Note: the PDK is modified. The flow below ran on ASAP7 with modified .lib files, in which the cells' delays, pin capacitances and power were randomly rescaled. The results are therefore not those of the original ASAP7. The other PDK files (.lef, .gds, wire RC) are unchanged.

### src/rtl/fpam_pkg.sv
// -----------------------------------------------------------------------------
// fpam_pkg
// Shared definitions for the fixed-point pair accumulator and the
// normalization stage that consumes its results.
//   FRAC_W       : width of the unsigned fraction format (window sums)
//   CNT_W        : width of the per-window sample count
//   fpam_state_e : accumulator control states
// -----------------------------------------------------------------------------
package fpam_pkg;

   localparam int FRAC_W = 64;
   localparam int CNT_W  = 16;

   typedef enum logic [0:0] {
      ACCUM = 1'b0,   // accepting samples into the running window
      FULL  = 1'b1    // closed window parked in the accumulators, output busy
   } fpam_state_e;

endpackage

### src/rtl/sat_add64.sv
// -----------------------------------------------------------------------------
// sat_add64
// Adds one zero-extended IN_W-bit sample to a 64-bit running sum.
// Optional macro: SATURATE_EN -- clamp at 2^64-1 and report the overflow;
// without it the sum wraps modulo 2^64.
// Ports:
//   acc_i    : current running sum
//   sample_i : unsigned sample, zero-extended before the add
//   sum_o    : acc_i + sample_i (clamped or wrapped)
//   ovf_o    : (SATURATE_EN only) the true sum exceeded 2^64-1
// -----------------------------------------------------------------------------
module sat_add64
   import fpam_pkg::*;
#(
   parameter int IN_W = 32
) (
   input  logic [FRAC_W-1:0] acc_i,
   input  logic [IN_W-1:0]   sample_i,
   output logic [FRAC_W-1:0] sum_o
`ifdef SATURATE_EN
   ,
   output logic              ovf_o
`endif
);

`ifdef SATURATE_EN
   // One extra bit catches the carry out of the 64-bit add.
   logic [FRAC_W:0] wide_sum;

   always_comb begin
      wide_sum = {1'b0, acc_i} + (FRAC_W+1)'(sample_i);
      ovf_o    = wide_sum[FRAC_W];
      sum_o    = wide_sum[FRAC_W] ? '1 : wide_sum[FRAC_W-1:0];
   end
`else
   assign sum_o = acc_i + FRAC_W'(sample_i);
`endif

endmodule

### src/rtl/fixed_pair_accumulator.sv
// -----------------------------------------------------------------------------
// fixed_pair_accumulator
// Sums unsigned fixed-point samples on two channels (A, B) over windows of
// ACC_LEN samples (or fewer, when closed early by flush) and presents each
// window's pair of 64-bit sums plus its sample count through a valid/ready
// output slot. When a window closes while the slot is still occupied, the
// closed sums are parked in the accumulators (state FULL) and input stalls.
// Optional macro: SATURATE_EN -- sums clamp at 2^64-1 and a sticky per-window
// overflow flag is presented on out_ovf.
// Ports:
//   clk, rst             : clock, synchronous active-high reset
//   in_valid / in_ready  : sample handshake (in_ready is registered)
//   in_a, in_b           : unsigned samples, channels A and B
//   flush                : close the current non-empty window early
//   out_valid / out_ready: result handshake
//   out_a, out_b         : window sums (64-bit unsigned fraction)
//   out_cnt              : samples summed into the presented result
//   out_ovf              : (SATURATE_EN only) a sum saturated in this window
// -----------------------------------------------------------------------------
module fixed_pair_accumulator
   import fpam_pkg::*;
#(
   parameter int IN_W    = 32,
   parameter int ACC_LEN = 16
) (
   input  logic              clk,
   input  logic              rst,
   input  logic              in_valid,
   output logic              in_ready,
   input  logic [IN_W-1:0]   in_a,
   input  logic [IN_W-1:0]   in_b,
   input  logic              flush,
   output logic              out_valid,
   input  logic              out_ready,
   output logic [FRAC_W-1:0] out_a,
   output logic [FRAC_W-1:0] out_b,
   output logic [CNT_W-1:0]  out_cnt
`ifdef SATURATE_EN
   ,
   output logic              out_ovf
`endif
);

   localparam logic [CNT_W-1:0] ACC_LEN_C = CNT_W'(ACC_LEN);

   fpam_state_e       state_q, state_d;
   logic              in_ready_q, in_ready_d;
   logic [FRAC_W-1:0] acc_a_q, acc_a_d;
   logic [FRAC_W-1:0] acc_b_q, acc_b_d;
   logic [CNT_W-1:0]  cnt_q, cnt_d;
   logic              out_valid_q, out_valid_d;
   logic [FRAC_W-1:0] out_a_q, out_a_d;
   logic [FRAC_W-1:0] out_b_q, out_b_d;
   logic [CNT_W-1:0]  out_cnt_q, out_cnt_d;
`ifdef SATURATE_EN
   logic              ovf_q, ovf_d;
   logic              out_ovf_q, out_ovf_d;
   logic              ovf_a, ovf_b;
   logic              win_ovf;
`endif

   logic              accept;
   logic              out_xfer;
   logic              slot_free;
   logic              close;
   logic [FRAC_W-1:0] sum_a, sum_b;
   logic [FRAC_W-1:0] win_a, win_b;
   logic [CNT_W-1:0]  win_cnt;

   // ---------------------------------------------------------------- adders
   sat_add64 #(.IN_W(IN_W)) u_add_a (
      .acc_i    (acc_a_q),
      .sample_i (in_a),
      .sum_o    (sum_a)
`ifdef SATURATE_EN
      ,
      .ovf_o    (ovf_a)
`endif
   );

   sat_add64 #(.IN_W(IN_W)) u_add_b (
      .acc_i    (acc_b_q),
      .sample_i (in_b),
      .sum_o    (sum_b)
`ifdef SATURATE_EN
      ,
      .ovf_o    (ovf_b)
`endif
   );

   // in_ready_q is low in FULL, so no sample is taken there.
   assign accept    = in_valid && in_ready_q;
   assign out_xfer  = out_valid_q && out_ready;
   assign slot_free = !out_valid_q || out_ready;

   // Window contents including any sample accepted this cycle.
   assign win_a   = accept ? sum_a : acc_a_q;
   assign win_b   = accept ? sum_b : acc_b_q;
   assign win_cnt = cnt_q + CNT_W'(accept);
`ifdef SATURATE_EN
   assign win_ovf = ovf_q || (accept && (ovf_a || ovf_b));
`endif

   // ------------------------------------------------------ next-state logic
   always_comb begin
      // NOTE: every _d takes its hold value first, so no branch below can
      // leave a signal unassigned and infer a latch.
      state_d     = state_q;
      acc_a_d     = acc_a_q;
      acc_b_d     = acc_b_q;
      cnt_d       = cnt_q;
      out_valid_d = out_valid_q;
      out_a_d     = out_a_q;
      out_b_d     = out_b_q;
      out_cnt_d   = out_cnt_q;
`ifdef SATURATE_EN
      ovf_d       = ovf_q;
      out_ovf_d   = out_ovf_q;
`endif
      close       = 1'b0;

      // A consumed result empties the slot unless a load below refills it.
      if (out_xfer) begin
         out_valid_d = 1'b0;
      end

      case (state_q)
         ACCUM: begin
            // flush on an empty window with no sample this cycle is a no-op.
            close = (accept && (win_cnt == ACC_LEN_C)) ||
                    (flush && (win_cnt != '0));
            if (close && slot_free) begin
               out_valid_d = 1'b1;
               out_a_d     = win_a;
               out_b_d     = win_b;
               out_cnt_d   = win_cnt;
               acc_a_d     = '0;
               acc_b_d     = '0;
               cnt_d       = '0;
`ifdef SATURATE_EN
               out_ovf_d   = win_ovf;
               ovf_d       = 1'b0;
`endif
            end else begin
               // Either still filling, or closed behind a busy slot: in both
               // cases the accumulators keep the window.
               acc_a_d = win_a;
               acc_b_d = win_b;
               cnt_d   = win_cnt;
`ifdef SATURATE_EN
               ovf_d   = win_ovf;
`endif
               if (close) begin
                  state_d = FULL;
               end
            end
         end

         FULL: begin
            // The parked window moves out the same cycle the slot drains, so
            // out_valid stays high across the hand-over.
            if (out_xfer) begin
               out_valid_d = 1'b1;
               out_a_d     = acc_a_q;
               out_b_d     = acc_b_q;
               out_cnt_d   = cnt_q;
               acc_a_d     = '0;
               acc_b_d     = '0;
               cnt_d       = '0;
`ifdef SATURATE_EN
               out_ovf_d   = ovf_q;
               ovf_d       = 1'b0;
`endif
               state_d     = ACCUM;
            end
         end
      endcase

      // Registered ready: it reflects the state being entered.
      in_ready_d = (state_d == ACCUM);
   end

   // ------------------------------------------------------------- registers
   always_ff @(posedge clk) begin
      // NOTE: non-blocking assignments so every flop samples the values from
      // before this edge, independent of statement order.
      if (rst) begin
         // NOTE: the data registers are reset too, because a reset must
         // discard partial and parked sums and present zeros, not stale data.
         state_q     <= ACCUM;
         in_ready_q  <= 1'b1;
         acc_a_q     <= '0;
         acc_b_q     <= '0;
         cnt_q       <= '0;
         out_valid_q <= 1'b0;
         out_a_q     <= '0;
         out_b_q     <= '0;
         out_cnt_q   <= '0;
`ifdef SATURATE_EN
         ovf_q       <= 1'b0;
         out_ovf_q   <= 1'b0;
`endif
      end else begin
         state_q     <= state_d;
         in_ready_q  <= in_ready_d;
         acc_a_q     <= acc_a_d;
         acc_b_q     <= acc_b_d;
         cnt_q       <= cnt_d;
         out_valid_q <= out_valid_d;
         out_a_q     <= out_a_d;
         out_b_q     <= out_b_d;
         out_cnt_q   <= out_cnt_d;
`ifdef SATURATE_EN
         ovf_q       <= ovf_d;
         out_ovf_q   <= out_ovf_d;
`endif
      end
   end

   assign in_ready  = in_ready_q;
   assign out_valid = out_valid_q;
   assign out_a     = out_a_q;
   assign out_b     = out_b_q;
   assign out_cnt   = out_cnt_q;
`ifdef SATURATE_EN
   assign out_ovf   = out_ovf_q;
`endif

endmodule

### config.mk
export PLATFORM = asap7
export DESIGN_NAME = fixed_pair_accumulator
export DESIGN_NICKNAME = d
export VERILOG_FILES = /design/src/rtl/fpam_pkg.sv /design/src/rtl/sat_add64.sv /design/src/rtl/fixed_pair_accumulator.sv
export SDC_FILE = /design/constraint.sdc
export NUM_CORES = 1
export LEC_CHECK = 0
export ABC_AREA = 1
export BC_NLDM_LIB_FILES = /design/modified/asap7sc7p5t_AO_RVT_FF_nldm_211120.lib /design/modified/asap7sc7p5t_INVBUF_RVT_FF_nldm_220122.lib /design/modified/asap7sc7p5t_OA_RVT_FF_nldm_211120.lib /design/modified/asap7sc7p5t_SIMPLE_RVT_FF_nldm_211120.lib /design/modified/asap7sc7p5t_SEQ_RVT_FF_nldm_220123.lib
export BUFFER_PORTS_ARGS = -buffer_cell BUFx2_ASAP7_75t_R
export CAP_MARGIN = 40
export CORE_AREA = 2 2 26.7 33
export CORNER = BC
export DETAILED_ROUTE_END_ITERATION = 10
export DIE_AREA = 0 0 28.7 35
export PLACE_DENSITY_LB_ADDON = 0.1
export SYNTH_ARGS = -nofsm -noshare
export SYNTH_HDL_FRONTEND = slang
export SYNTH_SLANG_ARGS = --single-unit
### constraint.sdc
# times in ps, capacitances in fF
create_clock -name clk -period 1580 [get_ports clk]
set_clock_uncertainty 10 [all_clocks]
set_input_delay 158 -clock clk [delete_from_list [all_inputs] [get_ports clk]]
set_output_delay 158 -clock clk [all_outputs]
set_load 10 [all_outputs]
### asap7_excerpts/config.mk
# Some lines of asap7/config.mk
# The design's config.mk overrides what is set with ?=.
export DONT_USE_CELLS          = *x1p*_ASAP7* *xp*_ASAP7*
export DONT_USE_CELLS          += SDF* ICG*
export IO_PLACER_H             ?= M4
export IO_PLACER_V             ?= M5
export MIN_ROUTING_LAYER       ?= M2
export MIN_CLK_ROUTING_LAYER   ?= M4
export MAX_ROUTING_LAYER       ?= M7
### asap7_excerpts/tech.lef
# Some lines of asap7/lef/asap7_tech_1x_201209.lef
LAYER M1
  TYPE ROUTING ;
  DIRECTION VERTICAL ;
  PITCH 0.036 ;
  WIDTH 0.018 ;
END M1
LAYER M2
  TYPE ROUTING ;
  DIRECTION HORIZONTAL ;
  WIDTH 0.018 ;
  PITCH 0.045 0.036 ;
END M2
LAYER M3
  TYPE ROUTING ;
  DIRECTION VERTICAL ;
  PITCH 0.036 ;
  WIDTH 0.018 ;
END M3
LAYER M4
  TYPE ROUTING ;
  DIRECTION HORIZONTAL ;
  PITCH 0.048 ;
  WIDTH 0.024 ;
END M4
LAYER M5
  TYPE ROUTING ;
  DIRECTION VERTICAL ;
  PITCH 0.048 ;
  WIDTH 0.024 ;
END M5
LAYER M6
  TYPE ROUTING ;
  DIRECTION HORIZONTAL ;
  PITCH 0.064 ;
  WIDTH 0.032 ;
END M6
LAYER M7
  TYPE ROUTING ;
  DIRECTION VERTICAL ;
  PITCH 0.064 ;
  WIDTH 0.032 ;
  TYPE ROUTING ;
  DIRECTION VERTICAL ;
END M7
# Some lines of asap7/lef/asap7sc7p5t_28_R_1x_220121a.lef
SITE asap7sc7p5t
  CLASS CORE ;
  SIZE 0.054 BY 0.270 ;
END asap7sc7p5t
### asap7_excerpts/setRC.tcl
# Some lines of asap7/setRC.tcl
# kohm/um and fF/um, for estimates until the routed wires are extracted.
set_layer_rc -layer M2 -resistance 4.62311E-02 -capacitance 1.84542E-01
set_layer_rc -layer M3 -resistance 3.63251E-02 -capacitance 1.53955E-01
set_layer_rc -layer M4 -resistance 2.03083E-02 -capacitance 1.89434E-01
set_layer_rc -layer M5 -resistance 1.93005E-02 -capacitance 1.71593E-01
set_layer_rc -layer M6 -resistance 1.18619E-02 -capacitance 1.76146E-01
set_layer_rc -layer M7 -resistance 1.25311E-02 -capacitance 1.47030E-01
set_wire_rc -signal -resistance 3.23151E-02 -capacitance 1.73323E-01
set_wire_rc -clock -resistance 5.13971E-02 -capacitance 1.44549E-01
### asap7_excerpts/modified/cells.lib
/* modified .lib (not the original values) */
/* Excerpt of the modified library that the flow read. Cells: for some kinds of gate, the type with
   the most total area after synthesis (run 1). It also covers part of the worst setup path after
   synthesis (run 1). Delay tables are given for some arcs of that path, cut to the rows and columns
   near its slews and loads. Further tables are examples, with their first few index points only.
   Units and nominal conditions, the same in each file, are given once. Everything else is left out.
   */
/* /design/modified/asap7sc7p5t_AO_RVT_FF_nldm_211120.lib (modified) */
library (asap7sc7p5t_AO_RVT_FF_nldm_211120) {
  delay_model : table_lookup;
  capacitive_load_unit (1,ff);
  leakage_power_unit : "1pW";
  time_unit : "1ps";
  voltage_unit : "1V";
  nom_voltage : 0.77;
  lu_table_template (delay_template_7x7_x1) {
    variable_1 : input_net_transition;
    variable_2 : total_output_net_capacitance;
  }
  cell (AOI21x1_ASAP7_75t_R) {
    area : 0.11664;
    leakage_power () {
      value : 76.753;
    }
    pin (Y) {
      direction : output;
      function : "(!A1 * !B) + (!A2 * !B)";
      timing () {
        related_pin : "A1";
        timing_sense : negative_unate;
        timing_type : combinational;
        cell_fall (delay_template_7x7_x1) {
          index_1 ("20, 40, 80");
          index_2 ("5.76, 11.52");
          values ( \
            "22.9093, 35.4034", \
            "29.1919, 42.2223", \
            "37.2727, 54.2067" \
          );
        }
      }
    }
    pin (A1) {
      direction : input;
      capacitance : 1.7605;
    }
    pin (A2) {
      direction : input;
      capacitance : 1.54747;
    }
    pin (B) {
      direction : input;
      capacitance : 1.7631;
    }
  }
}
/* /design/modified/asap7sc7p5t_INVBUF_RVT_FF_nldm_220122.lib (modified) */
library (asap7sc7p5t_INVBUF_RVT_FF_nldm_211120) {
  lu_table_template (delay_template_7x7_x1) {
    variable_1 : input_net_transition;
    variable_2 : total_output_net_capacitance;
  }
  cell (BUFx2_ASAP7_75t_R) {
    area : 0.0729;
    leakage_power () {
      value : 145.254;
    }
    pin (Y) {
      direction : output;
      function : "A";
    }
    pin (A) {
      direction : input;
      capacitance : 0.721303;
    }
  }
  cell (BUFx6f_ASAP7_75t_R) {
    area : 0.1458;
    pin (Y) {
      direction : output;
      function : "A";
      timing () {
        related_pin : "A";
        timing_sense : positive_unate;
        timing_type : combinational;
        cell_rise (delay_template_7x7_x1) {
          index_1 ("20, 40");
          index_2 ("5.76, 11.52");
          values ( \
            "28.3902, 33.2742", \
            "34.2704, 39.2769" \
          );
        }
      }
    }
    pin (A) {
      direction : input;
      capacitance : 1.66645;
    }
  }
  cell (INVx1_ASAP7_75t_R) {
    area : 0.04374;
    leakage_power () {
      value : 62.2969;
    }
    pin (Y) {
      direction : output;
      function : "!A";
      timing () {
        related_pin : "A";
        timing_sense : negative_unate;
        timing_type : combinational;
        cell_rise (delay_template_7x7_x1) {
          index_1 ("5, 10");
          index_2 ("1.44, 2.88, 5.76");
          values ( \
            "7.03448, 10.8292, 18.3138", \
            "8.68469, 12.4623, 19.9859" \
          );
        }
      }
    }
    pin (A) {
      direction : input;
      capacitance : 0.929854;
    }
  }
}
/* /design/modified/asap7sc7p5t_OA_RVT_FF_nldm_211120.lib (modified) */
library (asap7sc7p5t_OA_RVT_FF_nldm_211120) {
  lu_table_template (delay_template_7x7_x1) {
    variable_1 : input_net_transition;
    variable_2 : total_output_net_capacitance;
  }
  power_lut_template (power_template_7x7_x1) {
    variable_1 : input_transition_time;
    variable_2 : total_output_net_capacitance;
  }
  cell (OAI21x1_ASAP7_75t_R) {
    area : 0.11664;
    leakage_power () {
      value : 96.1533;
    }
    pin (Y) {
      direction : output;
      function : "(!A1 * !A2) + (!B)";
      timing () {
        related_pin : "A2";
        timing_sense : negative_unate;
        timing_type : combinational;
        cell_rise (delay_template_7x7_x1) {
          index_1 ("20, 40, 80");
          index_2 ("1.44, 2.88, 5.76");
          values ( \
            "13.0538, 17.145, 24.671", \
            "16.2447, 20.985, 29.3699", \
            "20.9285, 26.7769, 36.8206" \
          );
        }
      }
      internal_power () {
        related_pin : "B";
        when : "(!A1 * A2)";
        rise_power (power_template_7x7_x1) {
          index_1 ("5, 10, 20");
          index_2 ("0.72, 1.44");
          values ( \
            "0.416948, 0.42501", \
            "0.407289, 0.412154", \
            "0.407404, 0.411096" \
          );
        }
      }
    }
    pin (A1) {
      direction : input;
      capacitance : 1.73489;
    }
    pin (A2) {
      direction : input;
      capacitance : 1.51049;
    }
    pin (B) {
      direction : input;
      capacitance : 1.93045;
    }
  }
}
/* /design/modified/asap7sc7p5t_SIMPLE_RVT_FF_nldm_211120.lib (modified) */
library (asap7sc7p5t_SIMPLE_RVT_FF_nldm_250407) {
  lu_table_template (delay_template_7x7) {
    variable_1 : input_net_transition;
    variable_2 : total_output_net_capacitance;
  }
  power_lut_template (power_template_7x7) {
    variable_1 : input_transition_time;
    variable_2 : total_output_net_capacitance;
  }
  cell (AND2x2_ASAP7_75t_R) {
    area : 0.08748;
    cell_leakage_power : 172.726;
    leakage_power () {
      value : 172.726;
    }
    pin (Y) {
      direction : output;
      function : "(A * B)";
      timing () {
        related_pin : "A";
        timing_sense : positive_unate;
        timing_type : combinational;
        cell_rise (delay_template_7x7) {
          index_1 ("5, 10, 20");
          index_2 ("1.44, 2.88, 5.76");
          values ( \
            "24.9217, 29.189, 36.5502", \
            "26.5851, 30.8484, 38.1998", \
            "29.5538, 33.8397, 41.2129" \
          );
        }
      }
    }
    pin (A) {
      direction : input;
      capacitance : 0.712564;
    }
    pin (B) {
      direction : input;
      capacitance : 0.727034;
    }
  }
  cell (FAx1_ASAP7_75t_R) {
    area : 0.20412;
    cell_leakage_power : 218.145;
    leakage_power () {
      value : 218.145;
    }
    pin (CON) {
      direction : output;
      function : "(!A * !B) + (!A * !CI) + (!B * !CI)";
      timing () {
        related_pin : "A";
        timing_sense : negative_unate;
        timing_type : combinational;
        cell_rise (delay_template_7x7) {
          index_1 ("5, 10");
          index_2 ("0.72, 1.44");
          values ( \
            "17.4172, 22.1042", \
            "19.0965, 23.7993" \
          );
        }
      }
    }
    pin (SN) {
      direction : output;
      function : "(A * B * !CI) + (A * !B * CI) + (!A * B * CI) + (!A * !B * !CI)";
    }
    pin (A) {
      direction : input;
      capacitance : 2.69713;
    }
    pin (B) {
      direction : input;
      capacitance : 2.95941;
    }
    pin (CI) {
      direction : input;
      capacitance : 2.1797;
    }
  }
  cell (NAND2x1_ASAP7_75t_R) {
    area : 0.08748;
    cell_leakage_power : 94.1994;
    leakage_power () {
      value : 94.1994;
    }
    pin (Y) {
      direction : output;
      function : "(!A) + (!B)";
      timing () {
        related_pin : "B";
        timing_sense : negative_unate;
        timing_type : combinational;
        cell_rise (delay_template_7x7) {
          index_1 ("20, 40, 80");
          index_2 ("0.72, 1.44, 2.88");
          values ( \
            "11.3522, 14.5092, 19.5092", \
            "15.0626, 19.1987, 25.7628", \
            "20.622, 26.0682, 34.6731" \
          );
        }
      }
    }
    pin (A) {
      direction : input;
      capacitance : 1.66163;
    }
    pin (B) {
      direction : input;
      capacitance : 1.66405;
    }
  }
  cell (NOR2x1_ASAP7_75t_R) {
    area : 0.08748;
    cell_leakage_power : 61.4697;
    leakage_power () {
      value : 61.4697;
    }
    pin (Y) {
      direction : output;
      function : "(!A * !B)";
      timing () {
        related_pin : "B";
        timing_sense : negative_unate;
        timing_type : combinational;
        cell_rise (delay_template_7x7) {
          index_1 ("20, 40, 80");
          index_2 ("0.72, 1.44");
          values ( \
            "11.0337, 14.402", \
            "13.8998, 18.278", \
            "17.6562, 23.3885" \
          );
        }
      }
      internal_power () {
        related_pin : "B";
        rise_power (power_template_7x7) {
          index_1 ("5, 10");
          index_2 ("0.72, 1.44");
          values ( \
            "0.54781, 0.56047", \
            "0.533735, 0.544234" \
          );
        }
      }
    }
    pin (A) {
      direction : input;
      capacitance : 1.08944;
    }
    pin (B) {
      direction : input;
      capacitance : 1.10419;
    }
  }
  cell (OR4x1_ASAP7_75t_R) {
    area : 0.10206;
    cell_leakage_power : 65.5585;
    leakage_power () {
      value : 65.5585;
    }
    pin (Y) {
      direction : output;
      function : "(A) + (B) + (C) + (D)";
      timing () {
        related_pin : "A";
        timing_sense : positive_unate;
        timing_type : combinational;
        cell_rise (delay_template_7x7) {
          index_1 ("5, 10");
          index_2 ("0.72, 1.44, 2.88");
          values ( \
            "15.305, 18.4651, 24.3916", \
            "17.4919, 20.6557, 26.5995" \
          );
        }
      }
    }
    pin (A) {
      direction : input;
      capacitance : 0.683207;
    }
    pin (B) {
      direction : input;
      capacitance : 0.638191;
    }
    pin (C) {
      direction : input;
      capacitance : 0.636827;
    }
    pin (D) {
      direction : input;
      capacitance : 0.655661;
    }
  }
  cell (XOR2x2_ASAP7_75t_R) {
    area : 0.16038;
    cell_leakage_power : 283.896;
    leakage_power () {
      value : 283.896;
    }
    pin (Y) {
      direction : output;
      function : "(A * !B) + (!A * B)";
      timing () {
        related_pin : "A";
        timing_sense : non_unate;
        timing_type : combinational;
        cell_fall (delay_template_7x7) {
          index_1 ("20, 40");
          index_2 ("1.44, 2.88");
          values ( \
            "26.5219, 29.4167", \
            "32.6128, 35.5969" \
          );
        }
      }
    }
    pin (A) {
      direction : input;
      capacitance : 1.10537;
    }
    pin (B) {
      direction : input;
      capacitance : 1.20073;
    }
  }
}
/* /design/modified/asap7sc7p5t_SEQ_RVT_FF_nldm_220123.lib (modified) */
library (asap7sc7p5t_SEQ_RVT_FF_nldm_220123) {
  lu_table_template (delay_template_7x7) {
    variable_1 : input_net_transition;
    variable_2 : total_output_net_capacitance;
  }
  power_lut_template (passive_power_template_7x1) {
    variable_1 : input_transition_time;
  }
  cell (DFFHQNx1_ASAP7_75t_R) {
    area : 0.2916;
    leakage_power () {
      value : 194.4;
    }
    pin (QN) {
      direction : output;
      function : "IQN";
      timing () {
        related_pin : "CLK";
        timing_sense : non_unate;
        timing_type : rising_edge;
        cell_rise (delay_template_7x7) {
          index_1 ("5, 10, 20");
          index_2 ("0.72, 1.44, 2.88");
          values ( \
            "61.0964, 67.126, 76.9845", \
            "63.9433, 69.9009, 79.7707", \
            "68.584, 74.6172, 84.474" \
          );
        }
      }
    }
    pin (CLK) {
      direction : input;
      capacitance : 0.584651;
      internal_power () {
        when : "(!D * !QN)";
        fall_power (passive_power_template_7x1) {
          index_1 ("5, 10");
          values ( \
            "0.620447, 0.615439" \
          );
        }
      }
    }
    pin (D) {
      direction : input;
      capacitance : 0.695912;
    }
    ff (IQN,IQNN) {
      clocked_on : "CLK";
      next_state : "!D";
    }
  }
}
# results with the modified .lib
[Cells and area after synthesis (run 1), for the excerpt's cell types]
Instances and area
  DFFHQNx1: number 291, area 84.856 µm²
  NOR2x1: number 878, area 76.807 µm²
  OAI21x1: number 398, area 46.423 µm²
  INVx1: number 569, area 24.888 µm²
  NAND2x1: number 202, area 17.671 µm²
  AOI21x1: number 150, area 17.496 µm²
  XOR2x2: number 85, area 13.632 µm²
  BUFx2: number 109, area 7.946 µm²
  AND2x2: number 59, area 5.161 µm²
  OR4x1: number 25, area 2.552 µm²
  BUFx6f: number 10, area 1.458 µm²
  FAx1: number 2, area 0.408 µm²
  other types (26): number 650, area 76.006 µm²
  all cells: number 3428, area 375.304 µm²

[Slew, load and delay along the worst setup path after synthesis (run 1)]
Ideal clock, no wire load.
Start of the path
  kind: in2reg
  input arrival: 158.0 ps
Arc by arc
  INVx1: arc A -> Y, edges fall -> rise, input slew 0.0 ps, fanout 4, output load 5.31 fF, cell delay 15.5 ps
  NOR3x2: arc A -> Y, edges rise -> fall, input slew 32.5 ps, fanout 2, output load 4.53 fF, cell delay 21.4 ps
  NAND2x2: arc B -> Y, edges fall -> rise, input slew 46.2 ps, fanout 4, output load 5.54 fF, cell delay 26.8 ps
  NOR3x1: arc A -> Y, edges rise -> fall, input slew 33.8 ps, fanout 6, output load 7.45 fF, cell delay 38.5 ps
  NAND2x1: arc B -> Y, edges fall -> rise, input slew 56.3 ps, fanout 2, output load 2.04 fF, cell delay 25.1 ps
  XOR2x2: arc A -> Y, edges rise -> fall, input slew 29.2 ps, fanout 2, output load 2.71 fF, cell delay 31.9 ps
  NAND2x1: arc A -> Y, edges fall -> rise, input slew 13.7 ps, fanout 1, output load 1.44 fF, cell delay 14.2 ps
  NOR3x1: arc A -> Y, edges rise -> fall, input slew 17.0 ps, fanout 3, output load 4.14 fF, cell delay 22.7 ps
  NAND2x1: arc B -> Y, edges fall -> rise, input slew 38.1 ps, fanout 2, output load 2.51 fF, cell delay 23.5 ps
  AOI21x1: arc A1 -> Y, edges rise -> fall, input slew 27.8 ps, fanout 10, output load 9.25 fF, cell delay 33.0 ps
  OAI21x1: arc A2 -> Y, edges fall -> rise, input slew 51.7 ps, fanout 1, output load 1.67 fF, cell delay 18.4 ps
  BUFx6f: arc A -> Y, edges rise -> rise, input slew 22.9 ps, fanout 9, output load 9.02 fF, cell delay 32.0 ps
  BUFx12f: arc A -> Y, edges rise -> rise, input slew 21.3 ps, fanout 10, output load 13.91 fF, cell delay 31.0 ps
  BUFx4f: arc A -> Y, edges rise -> rise, input slew 20.2 ps, fanout 10, output load 15.09 fF, cell delay 42.4 ps
  OAI21x1: arc A2 -> Y, edges rise -> fall, input slew 43.0 ps, fanout 1, output load 1.10 fF, cell delay 11.8 ps
  NOR2x1: arc B -> Y, edges fall -> rise, input slew 24.2 ps, fanout 1, output load 0.70 fF, cell delay 11.5 ps
At the end point
  data arrival time: 557.6 ps
  data required time: 1544.7 ps
  slack: 987.1 ps

# results with the modified .lib
==> results summary, run 1 <==
The insertion delay of the later-clocked pin in the worst-skew pair came out at 131 ps. The via count of the first global-routing pass came out at 26300. The top fanout value on the critical path is 47. Fill cells in the final layout number 4276. Setup repair after global routing left no endpoint under its margin. In this run the worst hold path is classified as input port to flip-flop. Derived from the worst setup path, the maximum achievable clock frequency is 1260 MHz.

The worst setup path startpoint is in_ready. The mean instance size in the synthesized netlist is 0.109 sq um. For this run, the number of Yosys warnings is 1. The checks that failed: slew limit. The worst setup path is of the flip-flop to flip-flop kind. No sink is reached through more buffers than the 3 on the longest clock path. The summed negative setup slack over all endpoints came out at 0 ps. In this run the vertical extent of the chip is 35 um.

The count of standard-cell rows is 114. The worst voltage drop across the vdd grid is 0.00177 V. The relative contribution of sequential cells to total power is 20.3%.

For flop-to-flop paths, the worst setup slack is 788 ps. The number of cells traversed by the worst register-to-register path came out at 15. The total global-route track usage is 10.8%. The startpoint kind of the worst setup timing path is a flip-flop.

The detailed router used layers up to and including M5. The number of DRC violations after detailed-routing iteration 0 is 426. The portion of synthesized cell area occupied by the leading cell type came out at 22.6%. In this run the number of H-tree levels came out at 1. The worst path uses 50.1% of the clock period. Max-cap violations in this run came to 0. The post-route cell area came out at 397 sq um. At the pin with the least slew margin, the transition time is 350 ps. The clock network fraction of design power is 9.6%. The library cell used most frequently in the layout, excluding fill and tap cells, is NOR2x1. The count of port buffers added during placement came out at 214.

The wire length of the first global-routing pass is 14100 um. STA classifies the critical path endpoint as a flip-flop. The area added between synthesis and finish came out at 5.85%. The sum of net half-perimeters after detailed placement came out at 7390 um.

The endpoint identified for the worst register-to-register timing path is acc_a_q[33]. The cell area after placement came out at 390 sq um. The top-level port count is 215.

The overall die width is 28.7 um. At the end of the flow, the number of nets in the layout was 3613. The post-synthesis sequential element count came out at 291.

The data arrival time of the worst path is 880 ps. The post-placement setup slack came out at 780 ps. The switching power summed over all nets came out at 1.30 mW. Counting the buffers created by CTS gives 16. Dividing the detail-routed wire length by the instance count gives 2.44 um.

The total core area came out at 758 sq um. The minimum setup slack in the final design came out at 788 ps. The length of routed wiring on M2 came out at 3240 um. The worst hold path passes through 4 cells. The antenna diode count is 0. The tightest slew margin relative to the limit is -9.32%. The post-synthesis instance area is 375 sq um. TritonCTS built the clock tree. The setup violation total in the final timing report is 0. For hold timing, the worst endpoint is acc_b_q[62].

The total M4 wirelength after detailed routing came out at 647 um. The analysis attributes to cell leakage a power of 328 nW. The number of detailed-route iterations in the first pass came out at 4. After clock tree synthesis, the clock-pin slew on the worst setup and hold paths is 27 ps. Clock tree synthesis found a total of 291 sinks.

The detailed-route wire length is 9240 um. The ratio of total power to cell area is 5600 nW/um^2. After the flow finishes, the layout carries non-filler instances totaling 3779. STA puts the critical path data required time at 1668 ps. The cell sitting at the root of the clock tree is a BUFx8.

The post-cts repair resize count is 0. The share of final-layout standard cells stronger than drive strength 1 is 19.0%. The run finished, with violations left.

The pin count of the biggest net entering global routing is 69. Net switching is 58.3% of the power. Summing over every cut layer, the via total after detailed routing is 27700. The amount of wire on M3 after detailed routing is 5030 um.

The post-synthesis cell type count is 38. The post-CTS setup-driven buffer insertion count came out at 0. The cell count after synthesis is 3428.

The number of nets handed over by synthesis was 3499. The final worst hold slack came out at 59.8 ps. In this run the critical register-to-register path is launched from in_ready. The starting density of the core came out at 49.5%. The aggregate global routing overflow came out at 0.

In the routed layout, each cell is associated on average with a via count of 7.32. The max-slew violation count came out at 15. The die area is 1000 sq um. The total DRC errors in the routed layout is 0.

Yosys attributes the largest share of cell area to DFFHQNx1, NOR2x1, OAI21x1. The biggest area contributor in the post-synthesis netlist is DFFHQNx1. After clock tree synthesis, the flow added hold-fix buffers numbering 0. In this run the most critical hold path is launched from out_ready. The top cell types in the final layout, fill and taps aside, are NOR2x1, INVx1, OAI21x1, DFFHQNx1, BUFx2.

The routed design could run at a clock period as short as 792 ps. The placed cell count is 3750. The final number of hold-violating endpoints is 0. The placer's final routability congestion estimate came out at 0.608.

For this run, the register share of the synthesized area comes to 22.6%. The count of nets left with antenna violations once routing finished came out at 0. The internal power of the cells totals 0.927 mW. The share of total power in combinational logic is 70.1%.
[worst max-delay path by stage]
stage / cells after the start / slack [ps] / to
4_1_cts: 15 / 826 / out_b[35]
3_5_place_dp: 15 / 780 / out_b[35]
3_3_place_gp: 16 / 724 / out_b[29]
2_1_floorplan: 16 / 987 / out_a[0]
5_1_grt: 15 / 782 / acc_a_q[33]
6_report: 15 / 788 / acc_a_q[33]
[critical path: stages (launching register included)]
cell,delay [ps]
DFFHQNx1,123
INVx3,18
NAND2x2,67
NOR3x2,49
NAND2x2,29
NOR3x2,26
XOR2x2,37
NAND2x1,13
NOR3x1,24
INVx1,14
NOR2x1,14
OAI21x1,19
BUFx6f,84
BUFx6f,74
AOI22x1,36
NOR2x1,16
[cells by family after synthesis]
kind of cell               count (synthesis)  synth area share [%]
buffers and inverters                    731                  10.4
AOI/OAI and AO/OA                       1007                  30.8
DFF                                      291                  22.6
xor gates and xnor gates                 135                  5.77
and+or+nand+nor                         1259                  30.2
adders and majority gates                  5                 0.214
[power by group through the flow]
stage / Combinational, mW / Clock (mW) / Sequential, mW
global route: 1.62 / 0.225 / 0.456
CTS: 1.56 / 0.217 / 0.451
global placement: 1.55 / 0 / 0.461
floorplan: 1.36 / 0 / 0.451
finish: 1.56 / 0.215 / 0.451
detailed placement: 1.56 / 0 / 0.462
[per-stage QoR]
stage,util [%],total power [mW]
after global placement,51.1,2.01
after global routing,52.4,2.30
after CTS,52.3,2.23
after detailed placement,51.5,2.02
after floorplan,-,1.81
final,52.4,2.23
[Yosys cell counts, drive strengths merged]
library cell	n
AO21	150
OR2	4
OR4	25
NAND3	5
AO31	1
AOI21	150
OA211	7
AND3	41
AND5	1
NOR2	880
DFFHQN	291
OAI22	19
AND2	59
OAI21	398
OA21	160
NOR3	20
BUF	161
AND4	16
INV	570
MAJ	3
OA22	8
OR5	3
NAND2	205
XNOR2	50
AOI211	27
FA	2
AOI22	87
XOR2	85
[per-layer routing]
metal  vias to the layer above  GRT usage, %
M1                       11100             -
M2                       15300          21.7
M3                        1088          25.1
M4                         185          2.09
M5                           0          2.47
M6                           0             0
M7                           -             0
[cell type report]
cell class,instances,area (sq um),share of cell area [%]
multi-input cells,2406,252,63.3
clock buffers,22,5.79,1.46
well taps,228,6.65,1.67
repair buffers,257,22.9,5.77
flip-flops and latches,291,84.9,21.4
clock inverters,5,0.321,0.0807
inverters,570,25.0,6.31
[flip-flops by register name (all words and copies together), names as in the netlist]
| name | flops |
|---|---|
| state_q | 1 |
| out_a | 64 |
| cnt_q | 16 |
| out_cnt | 16 |
| acc_a_q | 64 |
| out_valid | 1 |
| in_ready | 1 |
| acc_b_q | 64 |
| out_b | 64 |
No activity file was read; power rests on OpenSTA's default activity.
==> run 2, diff against run 1 <==
- clock period: 1580 -> 640 ps (I/O delays scaled with it)
# results with the modified .lib
==> run 2 against run 1 <==
The flow now finishes without violations; maximum frequency increased by 26%; final area increased by 0.37%; worst setup slack got worse by 780 ps; register-to-register slack got worse by 780 ps; critical path depth decreased by 1; first-iteration DRC count decreased by 1.9%; clock power increased by 140%; power increased by 150%; non-clock buffer count increased by 37; largest power group unchanged.
==> results summary, run 2 (synthesized netlist as in run 1, its figures left out) <==
The cell area after placement came out at 391 sq um. In this run the critical register-to-register path is captured at acc_b_q[18]. The worst register-to-register path begins at in_ready.

Summed over all nets, the switching power comes to 3.23 mW. The share of total power in combinational logic came out at 70.4%. The top fanout value on the critical path is 42. The final instance count without filler cells came out at 3816. CTS placed an instance of BUFx8 at the clock tree root. The total M4 wirelength after detailed routing is 664 um. The type of element capturing the critical path is a flip-flop. The max-slew violation count was 0. The max-cap violation count came out at 0. The total DRC errors in the routed layout came out at 0.

After layout, the worst path uses 98.5% of the clock period. The clock network fraction of design power came out at 9.5%. The count of fill cells added during filler insertion is 4222.

The average vias per placed instance came out at 7.29. The die is 35 um tall. Hold repair after CTS inserted 23 buffers.

The length of routed wiring on M2 came out at 3230 um. The library cell used most frequently in the layout, excluding fill and tap cells, is NOR2x1. The top cell types in the final layout, fill and taps aside, are NOR2x1, INVx1, OAI21x1, DFFHQNx1, BUFx2. Derived from the worst setup path, the maximum achievable clock frequency is 1590 MHz. Global routing consumed, over all layers together, 10.9% of the routing resources.

The overall via count from detail_route is 27800. The kind of critical path is flip-flop to flip-flop. The area occupied by multi-input gates is 252 sq um. The number of levels in the clock H-tree is 1. The detailed-route wire length per cell is 2.45 um. The placer's final routability congestion estimate came out at 0.610. The tightest min-delay check is of the input port to flip-flop type. The post-CTS setup-driven buffer insertion count is 0.

The detailed router finished its first iteration with 418 violations. Counting instances, the worst hold path has a depth of 6. The area used by sequential logic in the layout came out at 84.9 sq um. The wire length of the first global-routing pass came out at 14300 um. The setup violation total in the final timing report came out at 0. The area added between synthesis and finish came out at 6.24%. The worst voltage drop across the vdd grid is 0.00761 V. The insertion delay of the later-clocked pin in the worst-skew pair is 130 ps. The cell-internal power came out at 2.23 mW. The flow ran to the end, and the final reports show no timing, DRC or antenna violations. The antenna diode count came out at 0. The detailed-route wire length is 9370 um. Including well taps, the total number of placed cells is 3766. The sum of net half-perimeters after detailed placement is 7470 um. The pre-antenna-repair detailed-routing pass consisted of 4 iterations. The net count reported at finish came out at 3650.

Entering global routing, the biggest net connects 66 pins. Adding up every negative setup slack in the final design gives 0 ps. At the pin with the least slew margin, the transition time is 298 ps.

The TritonCTS buffer count came out at 16. The clock tree buffer depth came out at 3. The ratio of total power to cell area came out at 13700 nW/um^2.

For this run the aggregate overflow at the end of global routing stands at 0. In this run the count of I/O pins placed on the die edge is 215. The startpoint kind of the worst setup timing path is a flip-flop.

The share of final-layout standard cells stronger than drive strength 1 is 19.9%. The count of port buffers added during placement is 214. The clock transition at the register clock pins on the worst setup and hold paths after CTS came out at 27 ps.

The number of cells traversed by the worst register-to-register path is 14. Headroom to the max-slew limit came out at 6.87%. The time the final worst path needs with I/O delays and setup came out at 630 ps.

The initial utilization of the core area, before any placement, comes to 49.5%. The number of antenna-violating nets in the routed design is 0. The final number of hold-violating endpoints is 0. The die area is 1000 sq um. The flop-to-flop setup slack came out at 10 ps. At the worst endpoint, the arrival time is 729 ps. For hold timing, the worst endpoint is acc_a_q[1]. The amount of wire on M3 after detailed routing is 5190 um. The post-route cell area is 399 sq um. The fraction of power spent switching nets is 59.1%. Setup repair after global routing left no endpoint under its margin. The relative contribution of sequential cells to total power is 20.1%. The overall die width came out at 28.7 um. The via count of the first global-routing pass is 26200. The worst hold path begins at in_a[1].

The post-cts repair resize count came out at 0. TritonCTS built the clock tree. The total core area came out at 758 sq um. The number of clock sinks came out at 291. The standby leakage power is 328 nW. The initialized floorplan defines 114 standard-cell rows. The critical path data required time came out at 738 ps.
run 2: cell count changes in the layout (fill, tap and decap cells not counted):
cell / change
BUFx12f: -1
BUFx10: -1
BUFx24: -3
BUFx3: +4
INVx4: +2
BUFx8: -3
INVx5: +1
BUFx2: +22
BUFx6f: +19
BUFx16f: -4
INVx2: +1
run 2: how the worst max path moves through the flow:
| stage | cells after the start | slack [ps] | start | endpoint |
|---|---|---|---|---|
| final | 14 | 10 | in_ready | acc_b_q[18] |
| after global routing | 15 | 2 | in_ready | cnt_q[1] |
| after CTS | 15 | 35 | in_ready | cnt_q[1] |
| after detailed placement | 14 | 53 | in_ready | acc_b_q[18] |
| after global placement | 18 | 54 | in_valid | acc_b_q[18] |
| after floorplan | 16 | 84 | in_ready | out_a[0] |
run 2: cell type report:
class / count / share of cell area (%)
multi-input combinational: 2406 / 63.1
clock buffer: 18 / 1.30
tap: 228 / 1.67
timing repair buffer: 294 / 6.18
inverter: 570 / 6.28
sequential: 291 / 21.3
clock inverter: 9 / 0.165
run 2: power groups by stage:
stage	Sequential [mW]	Combinational, mW	Clock [mW]
finish	1.10	3.84	0.520
global route	1.11	4.00	0.547
CTS	1.10	3.86	0.528
detailed placement	1.12	3.84	0
global placement	1.12	3.83	0
floorplan	1.11	3.36	0
run 2: per-layer routing:
metal / GRT usage (%) / vias up
M7: 0 / -
M6: 0 / 0
M5: 2.13 / 2
M4: 2.04 / 203
M3: 26.0 / 1162
M2: 21.9 / 15300
M1: - / 11200
run 2: through the flow:
step | utilization, % | setup WS [ps] | total power, mW | hold WS, ps
after floorplan | - | 84.4 | 4.47 | 67.0
after global placement | 51.5 | 53.6 | 4.95 | 64.3
after detailed placement | 51.6 | 52.9 | 4.97 | 64.1
after CTS | 52.6 | 35.0 | 5.48 | 0.672
after global routing | 52.6 | 1.62 | 5.65 | 3.77
final | 52.6 | 9.60 | 5.46 | 5.66
run 2: critical path, cell delays in order, from the launching register on:
cell,delay (ps)
DFFHQNx1,119
NOR3x2,39
NAND2x2,28
NOR3x1,40
NAND2x1,27
XOR2x2,33
NAND2x1,15
NOR3x1,24
INVx1,14
NOR2x1,14
OAI21x1,19
BUFx6f,43
BUFx6f,67
AOI22x1,32
NOR2x1,15
==> run 3, diff against run 2 <==
- SETUP_SLACK_MARGIN: unset -> 15.0
# results with the modified .lib
==> run 3 against run 2 <==
First-iteration DRC count shrank 0.96%; sequential cell count is the same; sequential share of layout area is essentially flat; largest power group unchanged.
==> results summary, run 3 (synthesized netlist as in run 1, its figures left out) <==
The flow ran to the end, and the final reports show no timing, DRC or antenna violations. The antenna diode count is 0. In the routed layout, each cell is associated on average with a via count of 7.32. The first detailed-routing pass took 4 iterations. Hold is met by 6.19 ps. Summing all multi-input logic gate instances after layout gives 252 sq um. In this run the tool buffered the top-level ports with 214 buffer cells. The setup violation total in the final timing report is 0.

Walking the worst path, the cells encountered are NOR2x2 -> NAND2x1 -> NOR2x1 -> NAND2x2 -> NOR3x2 -> XOR2x2 -> NAND2x1 -> NOR3x1 -> INVx1 -> NOR2x1 -> OAI21x1 -> BUFx6f -> BUFx10 -> AOI22x1 -> NOR2x1. The aggregate global routing overflow came out at 0. The finished cells cover 399 sq um. The max-slew violation count is 0. The TritonCTS buffer count came out at 16. Setup repair after global routing left no endpoint under its margin. The tree is rooted in a BUFx8.

The die area came out at 1000 sq um. 215 I/O pins were placed. The worst voltage drop across the vdd grid is 0.00755 V. The critical path data required time came out at 738 ps. The overall die width is 28.7 um.

From synthesis to final layout, the design area changed by 6.26%. The starting density of the core is 49.5%. The total global-route track usage is 10.9%. The wire length of the first global-routing pass came out at 14300 um. The standard cell with the maximum stage delay on the critical path is DFFHQNx1.

The detailed-route wire length per cell is 2.46 um. The insertion delay of the later-clocked pin in the worst-skew pair came out at 130 ps. The overall via count from detail_route is 27900. The standby leakage power is 328 nW. The worst path buffer plus inverter count came out at 3. TritonCTS built the clock tree. STA classifies the critical path startpoint as a flip-flop.

The max-cap violation count is 0. The path type of the worst min-delay path is input port to flip-flop. The detailed router finished its first iteration with 414 violations. The number of clock sinks is 291.

The final worst-path cycle share is 95.2%. Leaving out fill and tap cells, the most frequent cells in the layout are NOR2x1, INVx1, OAI21x1, DFFHQNx1, BUFx2. The count of standard-cell rows is 114. In this run the number of H-tree levels came out at 1. The ratio of total power to cell area came out at 13700 nW/um^2.

Measured against its own limit, the worst slew margin works out to 1.74%. The placed cell count came out at 3766. The data arrival time of the worst path came out at 707 ps.

The clock passes through at most 3 buffers. The via count of the first global-routing pass was 26200. The pin count of the biggest net entering global routing is 66. For this run, the number of standard cells in the final layout without fillers is 3816.

The final number of hold-violating endpoints is 0. The share of final-layout standard cells stronger than drive strength 1 came out at 19.9%. The most prevalent standard cell on the critical path is NOR2x1. Registers take 84.9 sq um. The total DRC errors in the routed layout is 0. The total core area came out at 758 sq um. At the pin with the least slew margin, the transition time is 314 ps. The sum of net half-perimeters after detailed placement is 7470 um. Of all nets on the critical path, the largest fanout is 42.

The congestion estimate from routability-driven global placement came to 0.610. The critical path's largest stage delay is 101 ps. The layout has 4221 filler cells.

The worst setup path is of the flip-flop to flip-flop kind. Leaving out fill and tap cells, the most frequent cell in the layout is NOR2x1. The detailed-route wire length is 9370 um. After the last flow step, the layout net total stands at 3650.

The detail route stage leaves a number of antenna-violating nets equal to 0. The placed instances occupy a cell area of 391 sq um. The highest attainable clock frequency is 1640 MHz. STA classifies the critical path endpoint as a flip-flop.

Among cell families on the critical path, the largest total delay comes from simple AND/OR/NAND/NOR gates. The clock transition at the register clock pins on the worst setup and hold paths after CTS came out at 28 ps. The routed design could run at a clock period as short as 609 ps.

The die extent in y came out at 35 um. The summed negative setup slack over all endpoints came out at 0 ps.
-- run 3: power by group --
| group | internal, mW | switching, mW |
|---|---|---|
| registers | 0.951 | 0.146 |
| clock network | 0.226 | 0.294 |
| logic | 1.06 | 2.79 |
-- run 3: metrics by stage --
| stage | worst slack, ps | power, mW | util, % |
|---|---|---|---|
| 6_report | 30.7 | 5.46 | 52.6 |
| 5_1_grt | 32.8 | 5.65 | 52.6 |
| 4_1_cts | 35.0 | 5.48 | 52.6 |
| 3_5_place_dp | 52.9 | 4.97 | 51.6 |
| 3_3_place_gp | 53.6 | 4.95 | 51.5 |
| 2_1_floorplan | 84.4 | 4.47 | - |
-- run 3: final timing paths --
path                                     to      start  slack (ps)  cells after the start
worst max-delay path            acc_b_q[18]   cnt_q[3]          31                     15
worst min-delay path             acc_a_q[1]    in_a[1]           6                      6
worst max register to register  acc_b_q[18]   cnt_q[3]          31                     15
worst min register to register    out_a[46]  out_a[46]          66                      3
-- run 3: cell type report --
class	count	share of cell area [%]
Clock inverter	9	0.165
Sequential cell	291	21.3
Inverter	570	6.28
Timing Repair Buffer	294	6.19
Clock buffer	18	1.30
Multi-Input combinational cell	2406	63.1
Tap cell	228	1.67
-- run 3: metal layers --
layer / GRT usage (%) / up-vias / wire, um
M6: 0 / 0 / 2
M7: 0 / - / 0
M4: 2.04 / 207 / 683
M2: 21.9 / 15400 / 3220
M3: 26.0 / 1167 / 5180
M5: 2.13 / 2 / 283
M1: - / 11200 / -
-- run 3: worst register-to-register path: cells and delay by family, from the launching register on --
family / cells / stage delay [ps]
and+or+nand+nor: 9 / 211
buffers and inverters: 3 / 120
xor gates and xnor gates: 1 / 37
AOI/OAI and AO/OA: 2 / 110
DFF: 1 / 101
-- run 3: what timing repair did --
| action | 4_1_cts | 5_1_grt |
|---|---|---|
| hold buffers | 23 | 0 |
| setup endpoints to repair | 0 | 3 |
| resized for setup | 0 | 3 |
| hold endpoints to repair | 51 | 0 |
| setup buffers | 0 | 0 |
